==> src/rtl/pe_code_fifo.sv <==
`timescale 1ns/1ps
// pe_code_fifo: converts priority-encoder codes into events and queues them
// in a first-word-fall-through FIFO drained over a valid/ready handshake.
// Also keeps sticky overflow/illegal-code status and a saturating drop count.
module pe_code_fifo #(
  parameter int DEPTH = 8,
  parameter bit DEDUP = 1'b1
) (
  input  logic                   clk,
  input  logic                   rst,
  input  logic [3:0]             code_in,
  input  logic                   clr,
  output logic [3:0]             out_code,
  output logic                   out_valid,
  input  logic                   out_ready,
  output logic [$clog2(DEPTH):0] level,
  output logic                   overflow,
  output logic [7:0]             drop_cnt,
  output logic                   bad_code
);

  localparam int AW = $clog2(DEPTH);
  localparam int LW = AW + 1;
  localparam logic [LW-1:0] FULL_LVL = LW'(DEPTH);

  logic [3:0]    mem_q [DEPTH];
  logic [AW-1:0] wr_ptr_q, wr_ptr_d;
  logic [AW-1:0] rd_ptr_q, rd_ptr_d;
  logic [LW-1:0] level_q, level_d;
  logic [3:0]    last_code_q, last_code_d;
  logic          overflow_q, overflow_d;
  logic [7:0]    drop_cnt_q, drop_cnt_d;
  logic          bad_code_q, bad_code_d;

  logic code_legal, code_illegal, code_change;
  logic evt, empty, full, pop, push, drop;

  // Event detection and handshake qualification.
  // A full queue still accepts an event when the head leaves on the same edge.
  always_comb begin
    code_legal   = (code_in != 4'd0) && (code_in <= 4'd8);
    code_illegal = (code_in > 4'd8);
    code_change  = (code_in != last_code_q);
    evt          = code_legal && (!DEDUP || code_change);
    empty        = (level_q == '0);
    full         = (level_q == FULL_LVL);
    pop          = !empty && out_ready;
    push         = evt && (!full || pop);
    drop         = evt && full && !pop;
  end

  // Next-state for pointers, occupancy and status.
  // last_code follows code_in unconditionally so illegal codes and zero
  // both break a run of identical codes.
  always_comb begin
    wr_ptr_d    = wr_ptr_q;
    rd_ptr_d    = rd_ptr_q;
    level_d     = level_q + LW'(push) - LW'(pop);
    last_code_d = code_in;
    overflow_d  = overflow_q;
    drop_cnt_d  = drop_cnt_q;
    bad_code_d  = bad_code_q;
    if (push) begin
      wr_ptr_d = wr_ptr_q + AW'(1);
    end
    if (pop) begin
      rd_ptr_d = rd_ptr_q + AW'(1);
    end
    if (drop) begin
      overflow_d = 1'b1;
      if (drop_cnt_q != 8'hFF) begin
        drop_cnt_d = drop_cnt_q + 8'd1;
      end
    end
    if (code_illegal) begin
      bad_code_d = 1'b1;
    end
  end

  // State registers; clr behaves as a synchronous copy of reset.
  always_ff @(posedge clk or posedge rst) begin
    if (rst) begin
      wr_ptr_q    <= '0;
      rd_ptr_q    <= '0;
      level_q     <= '0;
      last_code_q <= 4'd0;
      overflow_q  <= 1'b0;
      drop_cnt_q  <= 8'd0;
      bad_code_q  <= 1'b0;
    end else if (clr) begin
      wr_ptr_q    <= '0;
      rd_ptr_q    <= '0;
      level_q     <= '0;
      last_code_q <= 4'd0;
      overflow_q  <= 1'b0;
      drop_cnt_q  <= 8'd0;
      bad_code_q  <= 1'b0;
    end else begin
      wr_ptr_q    <= wr_ptr_d;
      rd_ptr_q    <= rd_ptr_d;
      level_q     <= level_d;
      last_code_q <= last_code_d;
      overflow_q  <= overflow_d;
      drop_cnt_q  <= drop_cnt_d;
      bad_code_q  <= bad_code_d;
    end
  end

  // Storage needs no reset: stale entries are hidden because level gates the head.
  always_ff @(posedge clk) begin
    if (push && !clr && !rst) begin
      mem_q[wr_ptr_q] <= code_in;
    end
  end

  // Head of queue straight from storage, masked when empty.
  always_comb begin
    out_valid = !empty;
    out_code  = empty ? 4'd0 : mem_q[rd_ptr_q];
    level     = level_q;
    overflow  = overflow_q;
    drop_cnt  = drop_cnt_q;
    bad_code  = bad_code_q;
  end

endmodule

==> config.mk <==
export PLATFORM = asap7
export DESIGN_NAME = pe_code_fifo
export DESIGN_NICKNAME = d
export VERILOG_FILES = /design/src/rtl/pe_code_fifo.sv
export SDC_FILE = /design/constraint.sdc
export NUM_CORES = 1
export LEC_CHECK = 0
export ABC_AREA = 1
export BUFFER_PORTS_ARGS = -buffer_cell BUFx2_ASAP7_75t_R
export CAP_MARGIN = 30
export CORE_MARGIN = 0.75
export CORE_UTILIZATION = 50
export CORNER = TC
export CTS_CLUSTER_DIAMETER = 10
export DETAILED_ROUTE_END_ITERATION = 8
export HOLD_SLACK_MARGIN = 12.0
export PLACE_DENSITY = 0.68
export SLEW_MARGIN = 30
export SYNTH_ARGS = -nofsm -noshare
export SYNTH_HDL_FRONTEND = slang
export SYNTH_SLANG_ARGS = --single-unit
==> constraint.sdc <==
# times in ps, capacitances in fF
create_clock -name clk -period 470 [get_ports clk]
set_clock_uncertainty 10 [all_clocks]
set_input_delay 23.5 -clock clk [delete_from_list [all_inputs] [get_ports clk]]
set_output_delay 23.5 -clock clk [all_outputs]
set_load 5 [all_outputs]
Yosys cells after proc, flatten, opt, wreduce, memory -nomap -nowiden
Memories as Yosys holds them, arrays and structs flattened.
Index checks and enable logic that the tools add are counted.
{"block": "op_classes", "muxes": 16, "n_mul": 0, "div": 0, "eq_ne": 3, "n_lt_le_gt_ge": 2, "shifts": 0, "addsub": 5, "reduce_logical": 22, "n_bitwise": 0}
{"operator": "8-bit two-way mux", "n": 3}
{"operator": "3-bit two-way mux", "n": 4}
{"operator": "4-bit two-way mux", "n": 3}
{"operator": "2-bit nonzero test", "n": 5}
{"operator": "8-bit by 1-bit adder with 8-bit output, second input constant", "n": 1}
{"operator": "1-bit logical AND", "n": 8}
{"operator": "8-bit inequality test, second input constant", "n": 1}
{"operator": "3-bit by 1-bit adder with 3-bit output, second input constant", "n": 2}
{"operator": "1-bit two-way mux", "n": 6}
{"operator": "1-bit zero test", "n": 5}
{"operator": "4-bit by 1-bit adder with 4-bit output", "n": 1}
{"operator": "4-bit == test, second input constant", "n": 1}
{"operator": "4-bit > comparator, second input constant", "n": 1}
{"operator": "4-bit less-or-equal comparator, second input constant", "n": 1}
{"operator": "4-bit zero test", "n": 1}
{"operator": "4-bit inequality test", "n": 1}
{"operator": "4-bit nonzero test", "n": 1}
{"operator": "4-bit by 1-bit subtractor with 4-bit output", "n": 1}
{"operator": "2-bit AND reduction", "n": 1}
{"operator": "1-bit logical OR", "n": 1}
{"block": "totals", "ramBits": 32, "mem_count": 1, "word_cells": 56, "latchBits": 0, "output_inout_bits": 19, "reg_bits": 24, "romBits": 0}
{"name": "mem_q", "words": 8, "word_bits": 4, "rd": 1, "rd_clocked_by_memory_dff": 0, "write_ports": 1, "line_no": "26", "rtl": "logic [3:0] mem_q [DEPTH];"}

Logic depth before layout (Yosys ltp)
Gate-level depths: netlist (run 1).
{"block": "logic_depth", "word_depth": 9, "mapped_depth": 11, "mapped_depth_nobuf": 11}

Least setup slack after synthesis (run 1)
No wires, ideal clock.
{"block": "synth_path", "kind": "flip-flop to flip-flop", "from": "reg level_q[1], in the netlist level[1]", "to": "reg level_q[2], in the netlist level[2]", "arrival_time_ps": 316.9, "n_path_buf": 0, "path_slack_ps": 121.6, "required_ps": 438.5, "setup_ps": 21.5, "stages_incl_launch_ff": 11, "path_cell_list": "DFFASRHQNx1 NAND2x1 NOR2x1 AND2x4 NOR2x2 OAI21x1 AOI21x1 FAx1 INVx1 OR3x1 AND3x1"}
{"block": "synth_between", "elab_chain_cells": 8}
{"element": "start: declaration", "line_no": "29", "rtl": "logic [LW-1:0] level_q, level_d;"}
{"element": "start signal: assignment", "line_no": "101", "rtl": "level_q <= level_d;"}
{"element": "4-bit zero test", "line_no": "45", "rtl": "empty = (level_q == '0);"}
{"element": "1-bit zero test", "line_no": "47", "rtl": "pop = !empty && out_ready;"}
{"element": "1-bit logical AND", "line_no": "47"}
{"element": "1-bit logical OR", "line_no": "48", "rtl": "push = evt && (!full || pop);"}
{"element": "1-bit logical AND", "line_no": "48"}
{"element": "4-bit by 1-bit adder with 4-bit output", "line_no": "58", "rtl": "level_d = level_q + LW'(push) - LW'(pop);"}
{"element": "4-bit by 1-bit subtractor with 4-bit output *", "line_no": "58"}
{"element": "4-bit two-way mux *", "line_no": "90", "rtl": "end else if (clr) begin"}
Mark *: on every way between the ends. The rest lies on a longest branch, timed or not.
A chain may end at the register's enable or synchronous reset.

Worst setup path in the final report (run 1)
{"block": "layout_path", "from": "reg rd_ptr_q[0]", "to": "out out_code[0]"}
{"block": "layout_between", "elab_chain_cells": 2}
{"element": "start: declaration", "line_no": "28", "rtl": "logic [AW-1:0] rd_ptr_q, rd_ptr_d;"}
{"element": "start signal: assignment", "line_no": "100", "rtl": "rd_ptr_q <= rd_ptr_d;"}
{"element": "memory read 8 x 4 bit"}
{"element": "4-bit two-way mux", "line_no": "119", "rtl": "out_code = empty ? 4'd0 : mem_q[rd_ptr_q];"}
{"element": "end: declaration", "line_no": "13", "rtl": "output logic [3:0] out_code,"}
No other way between the ends.

==> results of run 1 <==
-- path summary, 6_finish.rpt --
path	startpoint	endpoint	slack [ps]
min in group asynchronous	rst	last_code_q[1]	25
worst min-delay path	out_ready	rd_ptr_q[0]	15
worst max-delay path	rd_ptr_q[0]	out_code[0]	80
worst min register to register	mem_q[0][3]	mem_q[0][3]	50
worst max register to register	level[1]	level[2]	102
max in group asynchronous	rst	rd_ptr_q[1]	366
-- per-stage QoR --
stage / setup slack, ps / util [%]
2_1_floorplan: 122 / -
3_3_place_gp: 110 / 56.8
3_5_place_dp: 105 / 56.8
4_1_cts: 79.8 / 58.5
5_1_grt: 64.3 / 59.0
6_report: 79.5 / 59.0
-- synthesized netlist by cell type (5+ instances only) --
library cell  number  area share, %
NAND2x1           26            5.0
DFFASRHQNx1       24             20
AOI21x1           11            2.8
AO21x1            63             12
NOR2x1            17            3.3
XOR2x2             7            2.5
OAI21x1           38            9.8
OR3x1             18            3.5
DFFHQNx1          32             21
BUFx2              6           0.97
INVx2              5           0.64
AND3x1             8            1.5
OA21x2            10            2.3
INVx1             55            5.3
NOR3x1             5            1.8
-- critical path: stages, from the launching register on --
cell and delay (ps):
DFFASRHQNx1 63, BUFx3 35, INVx1 63, AO21x1 40, AO21x1 24, AO21x1 26, AOI21x1 13, BUFx2 29
-- power breakdown --
group | internal [uW] | leakage [uW] | switching, uW
clock | 16.0 | 0.000554 | 43.1
combinational | 87.4 | 0.0278 | 125
sequential | 165 | 0.0107 | 19.8
total | 268 | 0.0390 | 188
-- flip-flops by register name, summed over array words and instances, names as in the netlist --
| register | flops |
|---|---|
| bad_code | 1 |
| drop_cnt | 8 |
| last_code_q | 4 |
| level | 4 |
| mem_q | 32 |
| overflow | 1 |
| rd_ptr_q | 3 |
| wr_ptr_q | 3 |
-- cell families (layout without fill, tap and decap cells) --
family                     Yosys count  count (layout)  share of synthesized area [%]
AOI/OAI and AO/OA                  123             123                           27.3
buffers and inverters               72             115                           8.55
other                                1              24                         0.0967
adders and majority gates            1               1                          0.451
DFF                                 56              56                           40.8
xor gates and xnor gates             8               8                           2.84
and+or+nand+nor                     91              91                           20.0
-- routing by layer --
| layer | up-vias | routed length (um) |
|---|---|---|
| M7 | - | 0 |
| M6 | 0 | 0 |
| M5 | 0 | 14 |
| M4 | 22 | 42 |
| M3 | 96 | 407 |
| M2 | 1709 | 331 |
| M1 | 1246 | - |
-- area by class of cell --
class / count / share of cell area [%]
Multi-Input combinational cell: 223 / 44.7
Sequential cell: 56 / 36.0
Timing Repair Buffer: 45 / 6.75
Inverter: 62 / 5.55
Tap cell: 68 / 3.87
Tie cell: 24 / 2.05
Clock buffer: 7 / 0.996
Clock inverter: 1 / 0.142
-- placed cells by master, fill, tap and decap left out --
master       Yosys  routed
INVx1           55      55
OR3x1           18      18
INVx2            5       5
AND2x2           4       4
INVx3            2       3
FAx1             1       1
TIEHIx1          1      24
OR3x2            1       1
OA211x2          1       1
OR4x1            1       1
NOR3x1           5       5
AOI21x1         11      11
NAND2x1         26      26
DFFASRHQNx1     24      24
AND2x4           1       1
OA21x2          10      10
NOR2x2           4       4
NAND3x1          2       2
BUFx2            6      48
XOR2x2           7       7
NOR2x1          17      17
AO21x1          63      63
DFFHQNx1        32      32
BUFx6f           4       2
OAI21x1         38      38
AND3x1           8       8
XNOR2x2          1       1
BUFx3            0       2
NAND2x2          4       4
==> out/results.txt, run 1 <==
Status = finished clean
Cells after synthesis = 352
Placement Cell Area = 49.3 sq um
DIE AREA = 121 sq um
Peak VDD IR = 2.87 mV
Starting DRT DRC Count = 64
Routed len/inst = 1.64 um
Relative slew slack = 58.9%
Drt total wl = 796 um
Layout Nets = 426
Post-route DRC = 0
WS Path Type = reg2out
CTS Buf Count = 5
Reg clk slew, reported paths = 47 ps
Reg2reg path depth = 10
Final cycle utilization of the critical path = 83.1%
Dpl hpwl = 582 um
M2 Track Usage GR = 19.8%
Worst EP arrival = 357 ps
TritonCTS clock tree = built
Post-synth ARST share = 42.9%
Top FF cell, synth = DFFHQNx1
Global Route M4 Usage = 1.82%
Via-to-Cell Ratio = 6.32
Post-route cell area = 51.2 sq um
Vias in the first global route = 2,809
CP Max Fanout = 19
Maxcap violations = 0
Pwr Total = 456 uW
Die width = 11.0 um
RSZ-0062 raised after global routing = no
Worst hold path class = in2reg
#FFs+latches synth = 56
CTS Buffer Depth = 2
M3 usage = 17.3%
N_diodes = 0
Sequential area share after synthesis = 40.8%
DIE HEIGHT = 11.0 um
Via count = 3,073
Power density over the cells = 8900 nW/um^2
Final max-slew violation count = 0
Post-CTS Setup Bufs = 0
Crit. End Element = output pin
Global-route wire length before repair = 1.33 mm
Reg area = 18.4 sq um
Clock Sinks = 56
GRT overflow = 0
Syn_area_per_cell = 0.128 sq um
Setup-failing EPs final = 0
Largest net degree at the start of global routing = 25
Non-Filler Instances = 486
Dpl cells = 461
Hold Path Depth = 5
Startpoint types = flop
Area grow syn2layout = 13.3%
Clock insertion delay at the later pin of the skew report = 60 ps
Share of layout cells above drive strength 1 = 22.2%
CTS root buffer = BUFx2
GPL Wtd Cong = 0.550
WHS = 15.5 ps
Htree depth = 2
I/O Buffers = 26
Initial core utilization = 52.1%
Global Route Usage Sum = 8.35%
Synth Cell Area = 45.2 sq um
Antenna Violating Nets Remaining = 0
GRT Max-Usage Layer = M2
Row cnt = 34
Core Area = 86.8 sq um
Hold Vio Cnt, Final = 0
Sum of negative setup slack = 0 ps
Synth warn = 1
Hold buffer count at CTS = 12
Final min period = 390 ps
Unique masters post-synth = 28
Pre-antenna DRT Iters = 2
Lkg Pwr = 0.0390 uW
Layout filler cell count = 473
Post_cts resized = 0
Worst slew pin tran = 132 ps
Top-Level Pins = 27
Worst path required time = 437 ps
Multi-input logic area = 22.9 sq um
Max Freq = 2.56 GHz
(Power assumes the default switching activity.)
==> run 2: changes to the inputs <==
--- a/config.mk
+++ b/config.mk
@@ -14,7 +14,7 @@
 export CTS_CLUSTER_DIAMETER = 10
 export DETAILED_ROUTE_END_ITERATION = 8
 export HOLD_SLACK_MARGIN = 12.0
-export PLACE_DENSITY = 0.68
+export PLACE_DENSITY = 0.71
 export SLEW_MARGIN = 30
 export SYNTH_ARGS = -nofsm -noshare
 export SYNTH_HDL_FRONTEND = slang
==> constraint.sdc (replaced) <==
# times in ps, capacitances in fF
create_clock -name clk -period 329 [get_ports clk]
set_clock_uncertainty 10 [all_clocks]
set_input_delay 16.45 -clock clk [delete_from_list [all_inputs] [get_ports clk]]
set_output_delay 16.45 -clock clk [all_outputs]
set_load 5 [all_outputs]
==> run 2 against run 1 <==
- critical path depth is 2 higher
- flip-flop and latch count stayed put
- power is 50% higher
- hold slack better by 3.3 ps
- final area is 4.0% higher
- sequential power is 40% higher
- global-route usage is 0.058 points higher
- count of clock-buffer cells in the layout is 1 higher
- sequential share of layout area is 1.4 points lower
- critical path type is now reg2reg
- highest routed layer unchanged
==> out/results.txt, run 2 (synthesis gave the netlist of run 1 again) <==
Layout Nets = 448 (+5.2%)
Reg clk slew, reported paths = 49 ps (+2 ps)
Setup-failing EPs final = 0 (unchanged)
WS Path Type = reg2reg
Die width = 11.0 um (unchanged)
Max incr delay on CP = 67 ps (+4 ps)
DIE AREA = 121 sq um (unchanged)
Crit. End Element = flop
Gate power share = 48.9% (+2.3 points)
Max Freq = 3.17 GHz
Status = finished clean
N_diodes = 0 (unchanged)
Via count = 3,147 (+2.4%)
Post-route DRC = 0 (unchanged)
I/O Buffers = 26 (unchanged)
Number of flip-flops in the largest register = 32 (unchanged)
Switching power = 275 uW (+46%)
Most frequent cells in the layout = AO21x1, INVx1, BUFx2
Worst slew pin tran = 101 ps (-30.6 ps)
Power density over the cells = 12,800 nW/um^2 (+44%)
Peak VDD IR = 4.89 mV (+70%)
Clock insertion delay at the later pin of the skew report = 59 ps (about the same)
DRT M2 WL = 332 um (+0.30%)
RSZ-0062 raised after global routing = no
Starting DRT DRC Count = 61 (-4.7%)
Worst EP arrival = 352 ps (-5 ps)
Vias in the first global route = 3,020 (+7.5%)
Htree depth = 2 (unchanged)
CTS Buffer Depth = 2 (unchanged)
GRT overflow = 0 (unchanged)
Maxcap violations = 0 (unchanged)
Startpoint types = flop
Slowest CP cell = DFFASRHQNx1
Worst path required time = 366 ps (-71 ps)
Hold Vio Cnt, Final = 0 (unchanged)
Part of the power in registers = 37.8% (-2.7 points)
Area grow syn2layout = 17.8%
Most common cell after layout, fill and taps aside = AO21x1
Clock Sinks = 56 (unchanged)
Antenna Violating Nets Remaining = 0 (unchanged)
Via-to-Cell Ratio = 6.19 (-2.0%)
M3 Wirelength = 412 um (+1.2%)
Top-Level Pins = 27 (unchanged)
CTS Buf Count = 5 (unchanged)
Routed len/inst = 1.61 um (-1.8%)
Final cycle utilization of the critical path = 95.9%
CP Cell Sequence = XOR2x2, NAND2x1, NOR2x1, NOR2x2, NAND2x2, OR3x2, BUFx6f, OR3x1, NAND2x2
DIE HEIGHT = 11.0 um (unchanged)
Core Area = 86.8 sq um (unchanged)
Layout filler cell count = 501 (+5.9%)
Final core utilization = 61.4% (+2.4 points)
WP buf/inv = 1 (-2)
Clock share of power = 13.3% (+0.3 points)
Relative slew slack = 68.5% (+9.6 points)
Largest net degree at the start of global routing = 25 (unchanged)
WL M4 = 58 um (+38%)
TritonCTS clock tree = built
Drt total wl = 817 um (+2.6%)
Worst hold path class = in2reg
Dpl hpwl = 586 um (+0.72%)
Pwr Total = 683 uW (+50%)
Initial core utilization = 52.1% (unchanged)
Final min period = 316 ps
Pre-antenna DRT Iters = 3 (+1)
Largest reg by FF count = mem_q
Row cnt = 34 (unchanged)
Global-route wire length before repair = 1.35 mm (+1.5%)
Share of layout cells above drive strength 1 = 26.1% (+3.9 points)
Sw frac = 40.2% (-0.96 points)
CTS root buffer = BUFx2
Critical path's top delay family = simple AND/OR/NAND/NOR gates
Final max-slew violation count = 0 (unchanged)
Lkg Pwr = 0.0422 uW (+8.0%)
Global Route Usage Sum = 8.41% (+0.058 points)
CP Max Fanout = 6 (-13)
Internal power = 408 uW (+52%)
GPL Wtd Cong = 0.559 (+1.7%)
CP most frequent cell = NAND2x2
run 2: timing repair:
action                                  in CTS  in global routing
setup buffers                                0                  3
endpoints found under the hold margin       69                 26
endpoints found under the setup margin       0                 18
hold buffers                                17                  3
resized for setup                            0                  1
run 2: worst paths after layout:
kind                                startpoint           to  slack (ps)  cells after the start
worst max-delay path            last_code_q[2]  mem_q[2][3]          13                      9
worst min-delay path                       clr  drop_cnt[7]          19                      5
max in group asynchronous                  rst     level[0]         231                      7
worst min register to register     mem_q[4][0]  mem_q[4][0]          50                      2
min in group asynchronous                  rst  wr_ptr_q[2]          19                      6
worst max register to register  last_code_q[2]  mem_q[2][3]          13                      9
run 2: through the flow:
step / instance area (sq um) / setup WS, ps / hold slack [ps] / setup TNS (ps) / cells
final: 53.3 / 13.3 / 18.8 / 0 / 508
after global routing: 53.3 / 0.574 / 16.9 / 0 / 508
after CTS: 52.3 / 3.09 / 14.0 / 0 / 499
after detailed placement: 50.4 / 8.94 / 39.6 / 0 / 474
after global placement: 50.4 / 11.9 / 39.1 / 0 / 474
after floorplan: 46.2 / -16.1 / 12.3 / -21.0 / 375
run 2: layer usage:
metal,share of wire (%),vias to the layer above,track usage [%]
M1,-,1292,-
M2,41,1714,19.4
M3,50,118,18.0
M4,7.1,23,1.85
M5,1.7,0,1.38
M6,0,0,0
M7,0,-,0
run 2: worst reg2reg max path, stage delays in order (launching register included):
cell and delay (ps):
DFFASRHQNx1 67, XOR2x2 31, NAND2x1 14, NOR2x1 21
NOR2x2 21, NAND2x2 18, OR3x2 49, BUFx6f 26
OR3x1 33, NAND2x2 15
run 2: area by class of cell:
type / count / area [sq um] / share of cell area [%]
multi-input combinational: 224 / 23.0 / 43.1
sequential: 56 / 18.4 / 34.6
timing repair buffer: 66 / 5.31 / 9.96
inverter: 62 / 2.86 / 5.37
tap: 68 / 1.98 / 3.72
tie: 24 / 1.05 / 1.97
clock buffer: 8 / 0.671 / 1.26
run 2: power groups by stage:
| stage | clock (uW) | combinational [uW] | sequential (uW) |
|---|---|---|---|
| after floorplan | 0 | 260 | 266 |
| after global placement | 0 | 324 | 266 |
| after detailed placement | 0 | 326 | 267 |
| after CTS | 91.2 | 330 | 259 |
| after global routing | 97.0 | 349 | 261 |
| final | 91.0 | 334 | 258 |
==> run 3: changes to the inputs <==
--- a/config.mk
+++ b/config.mk
@@ -6,15 +6,15 @@
 export NUM_CORES = 1
 export LEC_CHECK = 0
 export ABC_AREA = 1
-export BUFFER_PORTS_ARGS = -buffer_cell BUFx2_ASAP7_75t_R
 export CAP_MARGIN = 30
 export CORE_MARGIN = 0.75
 export CORE_UTILIZATION = 50
 export CORNER = TC
 export CTS_CLUSTER_DIAMETER = 10
 export DETAILED_ROUTE_END_ITERATION = 8
+export DONT_BUFFER_PORTS = 1
 export HOLD_SLACK_MARGIN = 12.0
-export PLACE_DENSITY = 0.71
+export PLACE_DENSITY = 0.68
 export SLEW_MARGIN = 30
 export SYNTH_ARGS = -nofsm -noshare
 export SYNTH_HDL_FRONTEND = slang
==> run 3 against run 2 <==
- clock power grew 1%
- non-clock buffer count shrank 7
- utilization shrank 0.52 points
- critical path depth grew 1
- fmax shrank 0.38%
- global-route usage grew 0.73 points
- hold slack lost 2.2 ps
- critical path type unchanged
- via count grew 1.5%
==> out/results.txt, run 3 (synthesis gave the netlist of run 1 again) <==
Status = finished clean
Pre-antenna DRT Iters = 2 (-1)
Starting DRT DRC Count = 77 (+26%)
Part of the power in registers = 38.6% (+0.8 points)
Maxcap violations = 0 (unchanged)
GRT overflow = 0 (unchanged)
CP most frequent cell = NAND2x2
Initial core utilization = 52.1% (unchanged)
Peak VDD IR = 4.22 mV (-14%)
Most frequent cells in the layout = AO21x1, INVx1, BUFx2
Setup slack at placement = 4.94 ps (-4.00 ps)
CP Max Fanout = 5 (-1)
Routed len/inst = 1.75 um (+8.9%)
Antenna Violating Nets Remaining = 0 (unchanged)
Vias in the first global route = 3,100 (+2.6%)
Gate power share = 47.6% (-1.3 points)
Sw frac = 40.6% (+0.42 points)
Row cnt = 34 (unchanged)
Dpl hpwl = 599 um (+2.3%)
Relative slew slack = 70.7% (+2.2 points)
Clock insertion delay at the later pin of the skew report = 60 ps (about the same)
DIE HEIGHT = 11.0 um (unchanged)
Crit. End Element = flop
N_diodes = 0 (unchanged)
Htree depth = 2 (unchanged)
Largest reg by FF count = mem_q
Pwr Total = 670 uW (-2.0%)
CP Cell Sequence = XOR2x2, NAND2x1, NOR2x1, NOR2x2, NAND2x2, OR4x1, INVx2, NAND2x2, OAI21x1, BUFx2
Layout filler cell count = 475 (-5.2%)
Reg clk slew, reported paths = 49 ps (about the same)
I/O Buffers = 0 (-100%)
Die width = 11.0 um (unchanged)
Share of layout cells above drive strength 1 = 25.5% (-0.67 points)
Final min period = 317 ps (+1.20 ps)
Top-Level Pins = 27 (unchanged)
Power density over the cells = 12,700 nW/um^2 (-1.1%)
Via-to-Cell Ratio = 6.39 (+3.1%)
Slowest CP cell = DFFASRHQNx1
Largest net degree at the start of global routing = 25 (unchanged)
Sum of negative setup slack = 0 ps (unchanged)
Area grow syn2layout = 16.8%
Startpoint types = flop
Setup-failing EPs final = 0 (unchanged)
WS Path Type = reg2reg
Max incr delay on CP = 67 ps (about the same)
CTS Buffer Depth = 2 (unchanged)
Worst hold path class = in2reg
Most common cell after layout, fill and taps aside = AO21x1
TritonCTS clock tree = built
Max Freq = 3.16 GHz (-0.38%)
CTS root buffer = BUFx2
Drt total wl = 876 um (+7.2%)
Final cycle utilization of the critical path = 96.3% (+0.36 points)
Worst path required time = 369 ps (+3 ps)
Final max-slew violation count = 0 (unchanged)
GPL Wtd Cong = 0.549 (-1.9%)
Lkg Pwr = 0.0418 uW (-0.88%)
Switching power = 272 uW (-0.95%)
Internal power = 398 uW (-2.6%)
Clock share of power = 13.7% (+0.4 points)
Hold Vio Cnt, Final = 0 (unchanged)
Number of flip-flops in the largest register = 32 (unchanged)
Worst slew pin tran = 93.9 ps (-7.06 ps)
Core Area = 86.8 sq um (unchanged)
CTS Buf Count = 5 (unchanged)
Layout Nets = 440 (-1.8%)
Post-route DRC = 0 (unchanged)
Global-route wire length before repair = 1.44 mm (+7.0%)
Worst EP arrival = 357 ps (+5 ps)
Final WS setup = 12.1 ps (-1.20 ps)
Global Route Usage Sum = 9.14% (+0.73 points)
Clock Sinks = 56 (unchanged)
DIE AREA = 121 sq um (unchanged)
Via count = 3,193 (+1.5%)
-- run 3: path summary, 6_finish.rpt --
check,slack [ps],to,startpoint,cells past startpoint
worst min-delay path,17,mem_q[7][0],code_in[0],5
worst max register to register,12,mem_q[1][0],last_code_q[3],10
worst min register to register,50,mem_q[3][3],mem_q[3][3],3
min in group asynchronous,19,drop_cnt[1],rst,6
max in group asynchronous,203,level[2],rst,8
worst max-delay path,12,mem_q[1][0],last_code_q[3],10
-- run 3: layout make-up --
class                   count  area [sq um]  share of cell area [%]
multi-input cells         223          22.9                    43.4
tie cells                  24          1.05                    1.99
well taps                  68          1.98                    3.75
clock buffers               8         0.671                    1.27
flip-flops and latches     56          18.4                    34.9
repair buffers             59          4.87                    9.22
inverters                  62          2.87                    5.44
-- run 3: per-layer routing --
layer	global-route usage, %	up-vias	wire length, um
M1	-	1274	-
M2	21.6	1736	345
M3	18.9	163	437
M4	1.92	20	73
M5	1.82	0	19
M6	0	0	0
M7	0	-	0
-- run 3: repair_timing --
action                                  in CTS  in global routing
hold buffers                                32                  4
gates resized for setup                      0                  5
setup buffers                                3                  2
hold endpoints to repair                    80                 16
pin swaps                                    1                  4
endpoints found under the setup margin       2                  6
-- run 3: worst max-delay path, delay by kind of cell (launching register included) --
family                    cells  cell delay [ps]
DFF                           1               67
and+or+nand+nor               6              136
buffers and inverters         2               45
AOI/OAI and AO/OA             1               15
xor gates and xnor gates      1               31
-- run 3: power by group through the flow --
stage	registers [uW]	clock network [uW]	logic (uW)
2_1_floorplan	266	0	260
3_3_place_gp	267	0	301
3_5_place_dp	267	0	303
4_1_cts	259	92.3	317
5_1_grt	262	98.0	335
6_report	259	92.0	319
-- run 3: per-stage QoR --
stage / hold slack, ps / cells / area [sq um] / util (%)
CTS: 12.9 / 492 / 51.9 / 59.8
global route: 15.8 / 500 / 52.8 / 60.9
finish: 16.6 / 500 / 52.8 / 60.9
floorplan: 12.3 / 375 / 46.2 / -
global placement: 5.28 / 449 / 48.6 / 56.0
detailed placement: 5.11 / 449 / 48.6 / 56.0
